File: src/rtl/tcam_spike_sched.sv
// Round-robin spike scheduler in front of a TCAM: arbitrates lookups, tracks
// their source through a fixed-latency tag pipe, and sequences two-write entry programming.
module tcam_spike_sched #(
  parameter int NREQ         = 4,
  parameter int ID_Width     = 4,
  parameter int Weight_Width = 4,
  parameter int AddressSize  = 4,
  parameter int Bits         = 8,
  parameter int LOOKUP_LAT   = 1,
  localparam int SW          = (NREQ > 1) ? $clog2(NREQ) : 1
) (
  input  logic                     clk,
  input  logic                     rst,
  input  logic [NREQ-1:0]          req_valid,
  output logic [NREQ-1:0]          req_ready,
  input  logic [NREQ*ID_Width-1:0] req_id,
  input  logic                     cfg_valid,
  output logic                     cfg_ready,
  input  logic [AddressSize-1:0]   cfg_addr,
  input  logic [Bits-1:0]          cfg_data,
  input  logic [Bits-1:0]          cfg_care,
  input  logic                     cfg_vb,
  output logic                     CS,
  output logic                     WR,
  output logic                     DCS,
  output logic                     VBE,
  output logic                     VBI,
  output logic [Bits-1:0]          Data_In,
  output logic [Bits-1:0]          Mask_In,
  output logic [AddressSize-1:0]   Addr_In,
  output logic [ID_Width-1:0]      PacketID_In,
  input  logic [ID_Width-1:0]      DstID_Out,
  input  logic [Weight_Width-1:0]  Weight_Out,
  output logic                     res_valid,
  output logic [SW-1:0]            res_src,
  output logic [ID_Width-1:0]      res_dst,
  output logic [Weight_Width-1:0]  res_weight
);

  typedef enum logic [1:0] {IDLE, DRAIN, CFG_DATA, CFG_CARE} state_t;

  state_t                         state_q, state_d;
  logic [SW-1:0]                  ptr_q, ptr_d;
  logic [LOOKUP_LAT-1:0]          vld_pipe_q;
  logic [LOOKUP_LAT-1:0][SW-1:0]  tag_pipe_q;
  logic                           found, xfer, inflight;
  logic [SW-1:0]                  gnt_idx;

  assign inflight = |vld_pipe_q;

  // First valid requester at or after the pointer, wrapping.
  always_comb begin
    found   = 1'b0;
    gnt_idx = '0;
    for (int k = 0; k < NREQ; k++) begin
      if (!found && req_valid[(int'(ptr_q) + k) % NREQ]) begin
        found   = 1'b1;
        gnt_idx = SW'((int'(ptr_q) + k) % NREQ);
      end
    end
  end

  always_comb begin
    state_d     = state_q;
    ptr_d       = ptr_q;
    xfer        = 1'b0;
    req_ready   = '0;
    cfg_ready   = 1'b0;
    CS          = 1'b0;
    WR          = 1'b0;
    DCS         = 1'b0;
    VBE         = 1'b0;
    VBI         = 1'b0;
    Data_In     = '0;
    Mask_In     = '0;
    Addr_In     = '0;
    PacketID_In = '0;
    case (state_q)
      IDLE: begin
        if (cfg_valid) begin
          state_d = inflight ? DRAIN : CFG_DATA;
        end else if (found) begin
          xfer               = 1'b1;
          req_ready[gnt_idx] = 1'b1;
          CS                 = 1'b1;
          PacketID_In        = req_id[int'(gnt_idx)*ID_Width +: ID_Width];
          ptr_d              = (int'(gnt_idx) == NREQ-1) ? '0 : gnt_idx + 1'b1;
        end
      end
      DRAIN: if (!inflight) state_d = CFG_DATA;
      CFG_DATA: begin
        CS      = 1'b1;
        WR      = 1'b1;
        DCS     = 1'b1;
        VBE     = 1'b1;
        VBI     = cfg_vb;
        Addr_In = cfg_addr;
        Data_In = cfg_data;
        Mask_In = '1;
        state_d = CFG_CARE;
      end
      CFG_CARE: begin
        CS        = 1'b1;
        WR        = 1'b1;
        VBE       = 1'b1;
        VBI       = cfg_vb;
        Addr_In   = cfg_addr;
        Data_In   = cfg_care;
        Mask_In   = '1;
        cfg_ready = 1'b1;
        state_d   = IDLE;
      end
      default: state_d = IDLE;
    endcase
    // The TCAM needs CS held while it resets; everything else is quiet.
    if (rst) begin
      xfer        = 1'b0;
      req_ready   = '0;
      cfg_ready   = 1'b0;
      CS          = 1'b1;
      WR          = 1'b0;
      DCS         = 1'b0;
      VBE         = 1'b0;
      VBI         = 1'b0;
      Data_In     = '0;
      Mask_In     = '0;
      Addr_In     = '0;
      PacketID_In = '0;
    end
  end

  always_comb begin
    res_valid  = vld_pipe_q[LOOKUP_LAT-1] && !rst;
    res_src    = res_valid ? tag_pipe_q[LOOKUP_LAT-1] : '0;
    res_dst    = res_valid ? DstID_Out : '0;
    res_weight = res_valid ? Weight_Out : '0;
  end

  always_ff @(posedge clk) begin
    if (rst) begin
      state_q    <= IDLE;
      ptr_q      <= '0;
      vld_pipe_q <= '0;
      tag_pipe_q <= '0;
    end else begin
      state_q       <= state_d;
      ptr_q         <= ptr_d;
      vld_pipe_q[0] <= xfer;
      tag_pipe_q[0] <= gnt_idx;
      for (int k = 1; k < LOOKUP_LAT; k++) begin
        vld_pipe_q[k] <= vld_pipe_q[k-1];
        tag_pipe_q[k] <= tag_pipe_q[k-1];
      end
    end
  end

endmodule

File: config.mk
export PLATFORM = ihp-sg13g2
export DESIGN_NAME = tcam_spike_sched
export DESIGN_NICKNAME = d
export VERILOG_FILES = /design/src/rtl/tcam_spike_sched.sv
export SDC_FILE = /design/constraint.sdc
export NUM_CORES = 1
export LEC_CHECK = 0
export BUFFER_PORTS_ARGS = -buffer_cell sg13g2_buf_2
export CAP_MARGIN = 20
export CORE_AREA = 20 20 83 86
export CTS_CLUSTER_DIAMETER = 40
export DETAILED_ROUTE_END_ITERATION = 10
export DIE_AREA = 0 0 103 106
export PLACE_DENSITY = 0.81
export SLEW_MARGIN = 0
export SYNTH_ARGS = -nofsm -noshare
export SYNTH_HDL_FRONTEND = slang
export SYNTH_SLANG_ARGS = --single-unit
File: constraint.sdc
create_clock -name clk -period 2.5 [get_ports clk]
set_input_delay 0.75 -clock clk [delete_from_list [all_inputs] [get_ports clk]]
set_output_delay 0.75 -clock clk [all_outputs]
set_load 0.05 [all_outputs]
==> summary.md, run 1 <==
| Metric | Value |
|---|---|
| Largest buffer count on any clock path | 2 |
| Layout overhead on the synthesized area | 68.7% |
| RR Endpoint | ptr_q[1] |
| Max stage delay cell, worst path | a221oi_1 |
| HP Class | register to register |
| Layout cell share with drive strength beyond 1 | 48.2% |
| Crit path largest cell delay | 0.16 ns |
| Antenna diode count | 0 |
| Yosys warning total | 1 |
| FF+latch count, synth | 7 |
| Clock H-tree levels | 1 |
| Category of the critical setup timing path | primary input to primary output |
| Number of filler cells placed in the layout | 220 |
| Min-Delay Startpoint | inflight |
| DRC violation count after routing | 0 |
| Cell class contributing the biggest share of worst-path delay | buffers and inverters |
| Net count reported at finish | 271 |
| Routed length on Metal4 | 106 um |
| Source of the worst register-to-register timing path | ptr_q[1] |
| CP endpoint kind | primary output |
| Number of rows in the core area | 16 |
| Iteration-0 DRC count of the detailed router | 55 |
| Vias after detailed routing | 1062 |
| Well tap count | 0 |
| WL Metal2 | 2710 um |
| Count of clock tree sinks | 7 |
| Arrival time reported for the critical path endpoint | 1.73 ns |
| Power density of the placed cells | 180 nW/um2 |
| Final routed wirelength across all metal layers | 5510 um |
| Endpoints failing setup | 0 |
| Number of standard cells after synthesis | 113 |
| Hold Violations, Final | 0 |
| Via count of the first global-routing pass | 1033 |
| End point of the worst hold path | state_q[1] |
| Fin Clk Skew | 0.0104 ns |
| Status | completed |
| Routability-driven placement congestion ratio | 0.627 |
| Number of buffer and inverter instances along the worst setup path | 4 |
| Clock latency of the later-clocked register in the worst-skew pair | 0.16 ns |
| Netlist area before placement | 1390 um2 |
| Average wire per standard cell | 25.3 um |
| Initial Utilization | 36.9% |
| DIE WIDTH | 103 um |
| Pins over their slew limit | 0 |
| Die outline area | 10900 um2 |
| Max-slew headroom | 88.0% |
| Worst hold path cell count | 3 |
| Number of buffers added by the clock tree synthesis step | 3 |
| Reg2reg setup slack | 1.37 ns |
| Aggregate global-route resource usage | 6.91% |
| Leftover overflow at the end of global routing | 0 |
| Type of element launching the critical path | primary input |
| Post-detailed-route count of antenna-violating nets | 0 |
| Pins over their fanout limit | 0 |
| Cell type with the highest occurrence count on the critical path | buf_2 |
| Clock period minus worst slack | 2.48 ns |
| Final design utilization | 62.3% |
| Setup TNS | 0 ns |
| Die H | 106 um |
| Clock root buffer | buf_2 |
| Final period utilization | 99.1% |
| Startpoint of the most critical setup path | req_valid[2] |
| Clock tree from TritonCTS | done |
| Hold Buf Count CTS | 0 |
| Achievable Freq | 404 MHz |
| RSZ-0062 raised after global routing | no |
| DRT Pass-1 Iters | 4 |
| Average cell area after synthesis | 12.3 um2 |
| Metal3 WL post-DR | 2700 um |
| Global-route wire length before repair | 7930 um |
| Count of boundary I/O pins | 97 |
| Measured slew at the worst slew-check pin | 0.301 ns |
| Peak fanout along the critical path | 5 |
| Core box area | 3770 um2 |
| Count of unique library cells instantiated by Yosys | 20 |
| Number of port buffers | 96 |
| Worst EP required | 1.75 ns |
| Worst R2R Path Depth | 6 |
| Share of the yosys chip area belonging to registers | 24.6% |
| Largest net degree at the start of global routing | 9 |
| Leak | 106 nW |
| HPWL reported at the end of detailed placement | 4940 um |
| Highest metal layer used by the detailed router | Metal4 |
| Largest vdd supply drop | 2.56 mV |
| Number of antenna violations at the first check in global routing | 0 |
| Clock transition at the register clock pins on the worst setup and hold paths after CTS | 0.05 ns |
| Average vias per placed instance | 4.87 |
| Crit path cell chain | buf_2, mux2_1, a221oi_1, buf_4, buf_2, mux4_1, and2_1, buf_2 |
| Max-cap violations | 0 |
worst register-to-register path, delay by kind of cell (launching register included):
kind	cells	stage delay, ns
buf+inv	2	0.27
mux	1	0.18
compound gates	2	0.23
flops	1	0.23
xor+xnor	1	0.10
how the worst max path moves through the flow:
stage / to / slack, ns / depth (start not counted)
4_1_cts: PacketID_In[3] / 0.02 / 7
5_1_grt: PacketID_In[2] / 0.009 / 7
3_5_place_dp: PacketID_In[3] / 0.02 / 7
3_3_place_gp: PacketID_In[2] / 0.05 / 7
2_1_floorplan: req_ready[2] / 0.06 / 6
6_report: PacketID_In[0] / 0.02 / 8
final cells by class:
class | instances | area [um2] | share of cell area, %
Timing Repair Buffer | 109 | 987 | 42.0
Multi-Input combinational cell | 85 | 905 | 38.5
Sequential cell | 7 | 343 | 14.6
Tie cell | 7 | 50.8 | 2.16
Inverter | 6 | 32.7 | 1.39
Clock buffer | 3 | 27.2 | 1.16
Clock inverter | 1 | 5.44 | 0.231
kinds of logic after synthesis:
kind of cell           synth area share, %
AND/OR/NAND/NOR                       37.4
other                                0.521
multiplexers                          13.7
flip-flops                            24.6
AO/OA/AOI/OAI                         11.8
XOR/XNOR                              1.04
buffers and inverters                 10.9
cells in the mapped netlist:
cell type / count / share of area (%)
mux2_1: 1 / 1.3
and2_1: 22 / 14
a221oi_1: 2 / 2.1
buf_1: 12 / 6.3
a21oi_1: 11 / 7.2
nor3_1: 1 / 0.65
mux4_1: 4 / 11
mux2_2: 1 / 1.4
buf_2: 1 / 0.65
dfrbpq_1: 7 / 25
inv_1: 6 / 2.3
nand2b_1: 10 / 6.5
buf_8: 1 / 1.7
tiehi: 1 / 0.52
nor2b_1: 4 / 2.6
nor4_1: 3 / 2.3
o21ai_1: 4 / 2.6
xnor2_1: 1 / 1.0
nand2_1: 12 / 6.3
nor2_1: 9 / 4.7
placed cells by master (no fill, tap or decap):
| cell type | synthesis | routed |
|---|---|---|
| mux2_1 | 1 | 1 |
| nor4_2 | 0 | 1 |
| tiehi | 1 | 7 |
| nand2b_1 | 10 | 10 |
| a21oi_1 | 11 | 11 |
| buf_1 | 12 | 10 |
| buf_4 | 0 | 3 |
| o21ai_1 | 4 | 4 |
| and2_1 | 22 | 22 |
| nor4_1 | 3 | 2 |
| nor2b_1 | 4 | 3 |
| dfrbpq_1 | 7 | 7 |
| a221oi_1 | 2 | 2 |
| mux4_1 | 4 | 4 |
| buf_2 | 1 | 99 |
| nor2_1 | 9 | 9 |
| nor2b_2 | 0 | 1 |
| inv_1 | 6 | 7 |
| mux2_2 | 1 | 1 |
| xnor2_1 | 1 | 1 |
| nor3_1 | 1 | 1 |
| nand2_1 | 12 | 12 |
stage by stage:
stage	instances	setup WS, ns	hold WS [ns]	total power [mW]	cell area, um2
after detailed placement	213	0.0163	0.373	0.370	2300
after global placement	213	0.0493	0.358	0.364	2300
after global routing	218	0.00892	0.412	0.445	2350
after CTS	217	0.0156	0.387	0.422	2330
final	218	0.0227	0.385	0.424	2350
after floorplan	119	0.0591	0.332	0.307	1450
registers in the layout, indices dropped and copies added, names as in the netlist:
signal and count:
ptr_q 2, state_q 2, tag_pipe_q 2, inflight 1
power breakdown:
group	switching [mW]	total (mW)	internal (mW)
combinational	0.116	0.204	0.0878
clock	0.0264	0.0513	0.0249
sequential	0.00525	0.169	0.164
layer usage:
metal | vias to the layer above | GRT usage [%]
Metal1 | 574 | -
Metal2 | 466 | 17.4
Metal3 | 22 | 11.1
Metal4 | 0 | 0.0460
Metal5 | - | 0
repair_timing:
item | in CTS | in global routing
setup buffers | 0 | 1
endpoints found under the setup margin | 0 | 4
resized for setup | 0 | 3
(Power assumes the default switching activity.)
==> run 2: changes to the inputs <==
- ABC_AREA: default -> 1
- CORE_AREA: 20 20 83 86 -> default
- CORE_MARGIN: default -> 20
- CORE_UTILIZATION: default -> 42
- DIE_AREA: 0 0 103 106 -> default
- GPL_TIMING_DRIVEN: default -> 0
- PLACE_DENSITY: 0.81 -> 0.84
==> run 2 against run 1 <==
The run now ends with setup timing unresolved. Via count grew 62%. Sequential cell count is the same. Sequential share of layout area shrank 4.8 points. Final area grew 50%. Register-to-register slack lost 0.49 ns. Count of clock-buffer cells in the layout is the same. Combinational power grew to 3.7 times the previous value. Routed wire length grew 54%. Cell count grew 44%. Critical path depth grew 6. Sequential power grew 14%.
==> summary.md, run 2 <==
| Metric | Value |
|---|---|
| Aggregate global-route resource usage | 8.56% |
| Ys flop type | dfrbpq_1 |
| Clock latency of the later-clocked register in the worst-skew pair | 0.15 ns |
| Well tap count | 0 |
| Count of unique library cells instantiated by Yosys | 22 |
| Iteration-0 DRC count of the detailed router | 156 |
| Most numerous cell types in the synthesized netlist | nand2_1 (55), nor2b_1 (22), inv_1 (21), nor2_1 (21), nand3_1 (18) |
| Leading post-synthesis cells by cell area | nand2_1 (21%), dfrbpq_1 (18%), nor2b_1 (11%) |
| Initial Utilization | 46.8% |
| HPWL reported at the end of detailed placement | 5620 um |
| Layout cell share with drive strength beyond 1 | 55.9% |
| Pins over their fanout limit | 0 |
| Failing checks | setup timing |
| Metal3 WL post-DR | 4010 um |
| Fraction of synthesized cell area taken by the top area cell type | 21.3% |
| Leak | 72.7 nW |
| Global-route wire length before repair | 10600 um |
| Final period utilization | 106% |
| Number of rows in the core area | 16 |
| Clock period minus worst slack | 2.65 ns |
| RSZ-0062 raised after global routing | yes |
| Average vias per placed instance | 5.45 |
| Count of boundary I/O pins | 97 |
| DRC violation count after routing | 0 |
| Instance area after placement | 2880 um2 |
| Number of antenna violations at the first check in global routing | 0 |
| Endpoints failing setup | 7 |
| Clock root buffer | buf_2 |
| Largest vdd supply drop | 2.98 mV |
| Measured slew at the worst slew-check pin | 0.266 ns |
| Yosys warning total | 1 |
| Power density of the placed cells | 280 nW/um2 |
| Vias after detailed routing | 1718 |
| Share of the yosys chip area belonging to registers | 18.3% |
| Net count reported at finish | 368 |
| Layout overhead on the synthesized area | 88.8% |
| Largest buffer count on any clock path | 2 |
| Status | finished with violations |
| Worst EP required | 1.75 ns |
| Number of buffers added by the clock tree synthesis step | 3 |
| Clock transition at the register clock pins on the worst setup and hold paths after CTS | 0.05 ns |
| Share of synthesized area spent on multiplexers | 0% |
| Count of clock tree sinks | 7 |
| Largest registers | ptr_q (2), state_q (2), tag_pipe_q (2) |
| DIE WIDTH | 107 um |
| Core box area | 4010 um2 |
| Antenna diode count | 0 |
| Number of standard cells after synthesis | 191 |
| Clock H-tree levels | 1 |
| Largest area contributor in the netlist | nand2_1 |
| Average wire per standard cell | 26.9 um |
| Final routed wirelength across all metal layers | 8470 um |
| Via count of the first global-routing pass | 1517 |
| Max-slew headroom | 89.4% |
| Die outline area | 11400 um2 |
| Placement Setup Slack | -0.266 ns |
| Type of element launching the critical path | primary input |
| Post-synthesis simple-gate area fraction | 56.4% |
| Compound-gate portion of the synthesized area | 7.74% |
| Post-detailed-route count of antenna-violating nets | 0 |
| CP endpoint kind | primary output |
| Leading cell type by number of instances after synthesis | nand2_1 |
| DRT Pass-1 Iters | 4 |
| Largest family of logic cells by synthesized area | simple AND/OR/NAND/NOR gates |
| Number of port buffers | 96 |
| Netlist area before placement | 1870 um2 |
| Arrival time reported for the critical path endpoint | 1.90 ns |
| Achievable Freq | 378 MHz |
| FF+latch count, synth | 7 |
| Peak fanout along the critical path | 8 |
| Category of the critical setup timing path | primary input to primary output |
| HP Class | register to register |
| Xor and xnor fraction of the mapped netlist area | 1.55% |
| Worst path setup slack after routing | -0.149 ns |
| Max-cap violations | 0 |
| Most frequent standard cell in the layout excluding fill and tap cells | buf_2 |
| Fin Clk Skew | 0.000296 ns |
| Routability-driven placement congestion ratio | 0.589 |
| Hold Buf Count CTS | 0 |
| Largest net degree at the start of global routing | 9 |
| Hold Violations, Final | 0 |
| Post-route cell area | 3540 um2 |
| Clock tree from TritonCTS | done |
| WL Metal2 | 3840 um |
| Die H | 107 um |
| Leftover overflow at the end of global routing | 0 |
| Average cell area after synthesis | 9.81 um2 |
| Pins over their slew limit | 0 |
| Routed length on Metal4 | 616 um |
| Highest-count cells in the layout ignoring fill and taps | buf_2 (89), nand2_1 (31), nand2_2 (27), buf_1 (19) |
-- run 2: metrics by stage --
stage	setup TNS [ns]	utilization, %	hold slack [ns]	std cells	total power [mW]
3_3_place_gp	-0.357	70.7	0.309	293	0.663
5_1_grt	-1.20	88.3	0.328	315	1.04
2_1_floorplan	-1.30	-	0.295	197	0.555
6_report	-0.643	88.3	0.322	315	0.992
3_5_place_dp	-1.60	72.0	0.312	300	0.680
4_1_cts	-0.0308	83.0	0.322	310	0.869
-- run 2: area by class of cell --
type                            instances  area (um2)
Buffer                                 12         149
Timing Repair Buffer                  115        1380
Clock buffer                            3        27.2
Tie cell                                7        50.8
Clock inverter                          1        5.44
Fill cell                             142         468
Inverter                               22         160
Multi-Input combinational cell        148        1420
Sequential cell                         7         345
-- run 2: per-layer routing --
layer   share of wire, %  vias up  track usage (%)
Metal1                 -      829                -
Metal2                45      797             20.1
Metal3                47       92             14.5
Metal4               7.3        0            0.392
Metal5                 0        -                0
-- run 2: final timing paths --
check                from              to  slack (ns)  depth (start not counted)
max          req_valid[2]  PacketID_In[2]       -0.15                         14
min              inflight      state_q[0]        0.32                          2
max reg2reg      ptr_q[0]        ptr_q[1]        0.88                         13
min reg2reg      inflight      state_q[0]        0.32                          2
-- run 2: cell families after synthesis --
logic type             after synthesis
AND/OR/NAND/NOR                    130
AO/OA/AOI/OAI                       16
XOR/XNOR                             2
other                                1
buffers and inverters               35
flip-flops                           7
-- run 2: power by group --
group | switching [mW] | internal [mW] | total [mW]
clock network | 0.0262 | 0.0249 | 0.0511
logic | 0.401 | 0.347 | 0.748
registers | 0.0138 | 0.179 | 0.192
-- run 2: repair_timing --
item | 4_1_cts | 5_1_grt
pin swaps | 30 | 24
setup endpoints to repair | 10 | 16
setup buffers | 8 | 5
resized for setup | 62 | 29
-- run 2: critical path, cell delays in order --
cell,delay (ns)
buf_16,0.05
nand2_1,0.06
nand2_2,0.06
nand2_1,0.11
nand3_1,0.11
nand3_1,0.11
nand2_2,0.09
buf_8,0.09
buf_16,0.07
nand3_1,0.12
nand2_2,0.06
nor2_2,0.04
nor2b_2,0.07
buf_8,0.10
==> run 3: changes to the inputs <==
- CELL_PAD_IN_SITES_DETAIL_PLACEMENT: default -> 1
- CELL_PAD_IN_SITES_GLOBAL_PLACEMENT: default -> 1
- CORE_UTILIZATION: 42 -> 27
- MAX_ROUTING_LAYER: default -> Metal4
- SKIP_CTS_REPAIR_TIMING: default -> 1
==> run 3 against run 2 <==
The flow still finishes with violations (setup timing). Maximum frequency rose by 1.3%. Final area fell by 3.7%. Sequential power barely moved. Count of clock-buffer cells in the layout did not move. Utilization fell by 37 points. Critical path type unchanged. Critical endpoint is now req_ready[3]. Largest cell class unchanged.
==> summary.md, run 3 (synthesized netlist as in run 2, its figures left out) <==
| Metric | Value |
|---|---|
| Average wire per standard cell | 24.2 um |
| Number of port buffers | 96 |
| Instance area after placement | 2880 um2 |
| Clock transition at the register clock pins on the worst setup and hold paths after CTS | 0.03 ns |
| Routability-driven placement congestion ratio | 0.803 |
| Fin Clk Skew | 0.00287 ns |
| Vias after detailed routing | 1475 |
| Clock tree from TritonCTS | done |
| Hold Violations, Final | 0 |
| Layout cell share with drive strength beyond 1 | 53.9% |
| WL Metal2 | 3680 um |
| Die outline area | 15200 um2 |
| Highest metal layer used by the detailed router | Metal4 |
| Die H | 123 um |
| DIE WIDTH | 123 um |
| Number of filler cells placed in the layout | 526 |
| Highest-count cells in the layout ignoring fill and taps | buf_2 (85), nand2_1 (38), nand2_2 (20), nor2_2 (19), nand3_1 (18) |
| Status | finished with violations |
| Metal3 WL post-DR | 3730 um |
| Well tap count | 0 |
| Routed length on Metal4 | 38 um |
| Global-route wire length before repair | 10200 um |
| Number of antenna violations at the first check in global routing | 0 |
| DRC violation count after routing | 0 |
| Fraction of power consumed by the clock network | 7.6% |
| Number of rows in the core area | 21 |
| Power density of the placed cells | 272 nW/um2 |
| Antenna diode count | 0 |
| Count of clock tree sinks | 7 |
| Final routed wirelength across all metal layers | 7450 um |
| Clock H-tree levels | 1 |
| Final design utilization | 51.7% |
| Largest registers | ptr_q (2), state_q (2), tag_pipe_q (2) |
| Largest buffer count on any clock path | 2 |
| HP Class | register to register |
| Final period utilization | 105% |
| Measured slew at the worst slew-check pin | 0.243 ns |
| Initial Utilization | 28.4% |
| Cell-internal power | 529 uW |
| Arrival time reported for the critical path endpoint | 1.86 ns |
| Max-cap violations | 0 |
| Failing checks | setup timing |
| Peak fanout along the critical path | 8 |
| Largest vdd supply drop | 2.08 mV |
| Worst EP required | 1.75 ns |
| Post-route cell area | 3410 um2 |
| Clock root buffer | buf_4 |
| Via count of the first global-routing pass | 1465 |
| Leftover overflow at the end of global routing | 0 |
| Average vias per placed instance | 4.79 |
| CP endpoint kind | primary output |
| Worst path setup slack after routing | -0.115 ns |
| Pins over their fanout limit | 0 |
| DRT Pass-1 Iters | 4 |
| Endpoints failing setup | 6 |
| Most frequent standard cell in the layout excluding fill and tap cells | buf_2 |
| Switching Share | 42.8% |
| Iteration-0 DRC count of the detailed router | 47 |
| Category of the critical setup timing path | primary input to primary output |
| Net count reported at finish | 361 |
| Aggregate global-route resource usage | 8.40% |
| Achievable Freq | 382 MHz |
| Relative contribution of combinational cells to total power | 71.6% |
| Largest net degree at the start of global routing | 9 |
| Type of element launching the critical path | primary input |
| Clock period minus worst slack | 2.61 ns |
| Count of boundary I/O pins | 97 |
| RSZ-0062 raised after global routing | yes |
| Layout overhead on the synthesized area | 81.7% |
| Number of buffers added by the clock tree synthesis step | 3 |
| Proportion of power drawn by flip-flops and latches | 20.7% |
| HPWL reported at the end of detailed placement | 6090 um |
| Max-slew headroom | 90.3% |
| Net switching power | 397 uW |
| Core box area | 6590 um2 |
| Post-detailed-route count of antenna-violating nets | 0 |
| Clock latency of the later-clocked register in the worst-skew pair | 0.16 ns |
| Leak | 192 nW |
| Pins over their slew limit | 0 |
==> run 3: changes by cell type in the layout (fill, tap and decap cells not counted), sizes merged <==
cell / previous run / this run
buf: 130 / 123
==> run 3: metal layers <==
| metal | vias up | track usage (%) |
|---|---|---|
| Metal5 | - | - |
| Metal4 | 0 | 0 |
| Metal1 | 812 | - |
| Metal3 | 12 | 11.0 |
| Metal2 | 651 | 13.3 |
==> run 3: power by group through the flow <==
stage	logic, mW	clock network (mW)	registers (mW)
finish	0.664	0.0708	0.192
global route	0.711	0.0784	0.194
CTS	0.498	0.0723	0.191
detailed placement	0.497	0	0.192
global placement	0.476	0	0.192
floorplan	0.366	0	0.189
==> run 3: through the flow <==
stage / instances / setup WS (ns) / power, mW / hold WS, ns / TNS [ns]
floorplan: 197 / -0.163 / 0.555 / 0.295 / -1.30
global placement: 293 / -0.107 / 0.668 / 0.311 / -0.418
detailed placement: 300 / -0.319 / 0.689 / 0.318 / -2.10
CTS: 304 / -0.322 / 0.761 / 0.324 / -2.18
global route: 308 / -0.216 / 0.983 / 0.367 / -1.21
finish: 308 / -0.115 / 0.927 / 0.325 / -0.476
==> run 3: final cells by class <==
class                           count  area (um2)  area share [%]
Multi-Input combinational cell    148        1390            40.9
Timing Repair Buffer              108        1270            37.2
Sequential cell                     7         345            10.1
Inverter                           22         152            4.48
Buffer                             12         149            4.37
Tie cell                            7        50.8            1.49
Clock buffer                        3        43.5            1.28
Clock inverter                      1        5.44           0.160
==> run 3: final timing paths <==
check                                  start      endpoint  slack (ns)  cells after the start
worst min register to register      inflight    state_q[0]        0.32                      2
worst max register to register      ptr_q[0]      ptr_q[1]        0.87                     14
worst max-delay path            req_valid[0]  req_ready[3]       -0.11                     14
worst min-delay path                inflight    state_q[0]        0.32                      2
==> run 3: worst max-delay path, stage by stage <==
cell and delay (ns):
buf_16 0.06, nand2_2 0.05, inv_2 0.03, nor2_2 0.07, nor2_2 0.04, nor2_2 0.08, nand3_1 0.13, nor2b_2 0.15
buf_16 0.09, nor2_2 0.09, buf_1 0.10, inv_2 0.04, nor2_2 0.07, buf_8 0.11
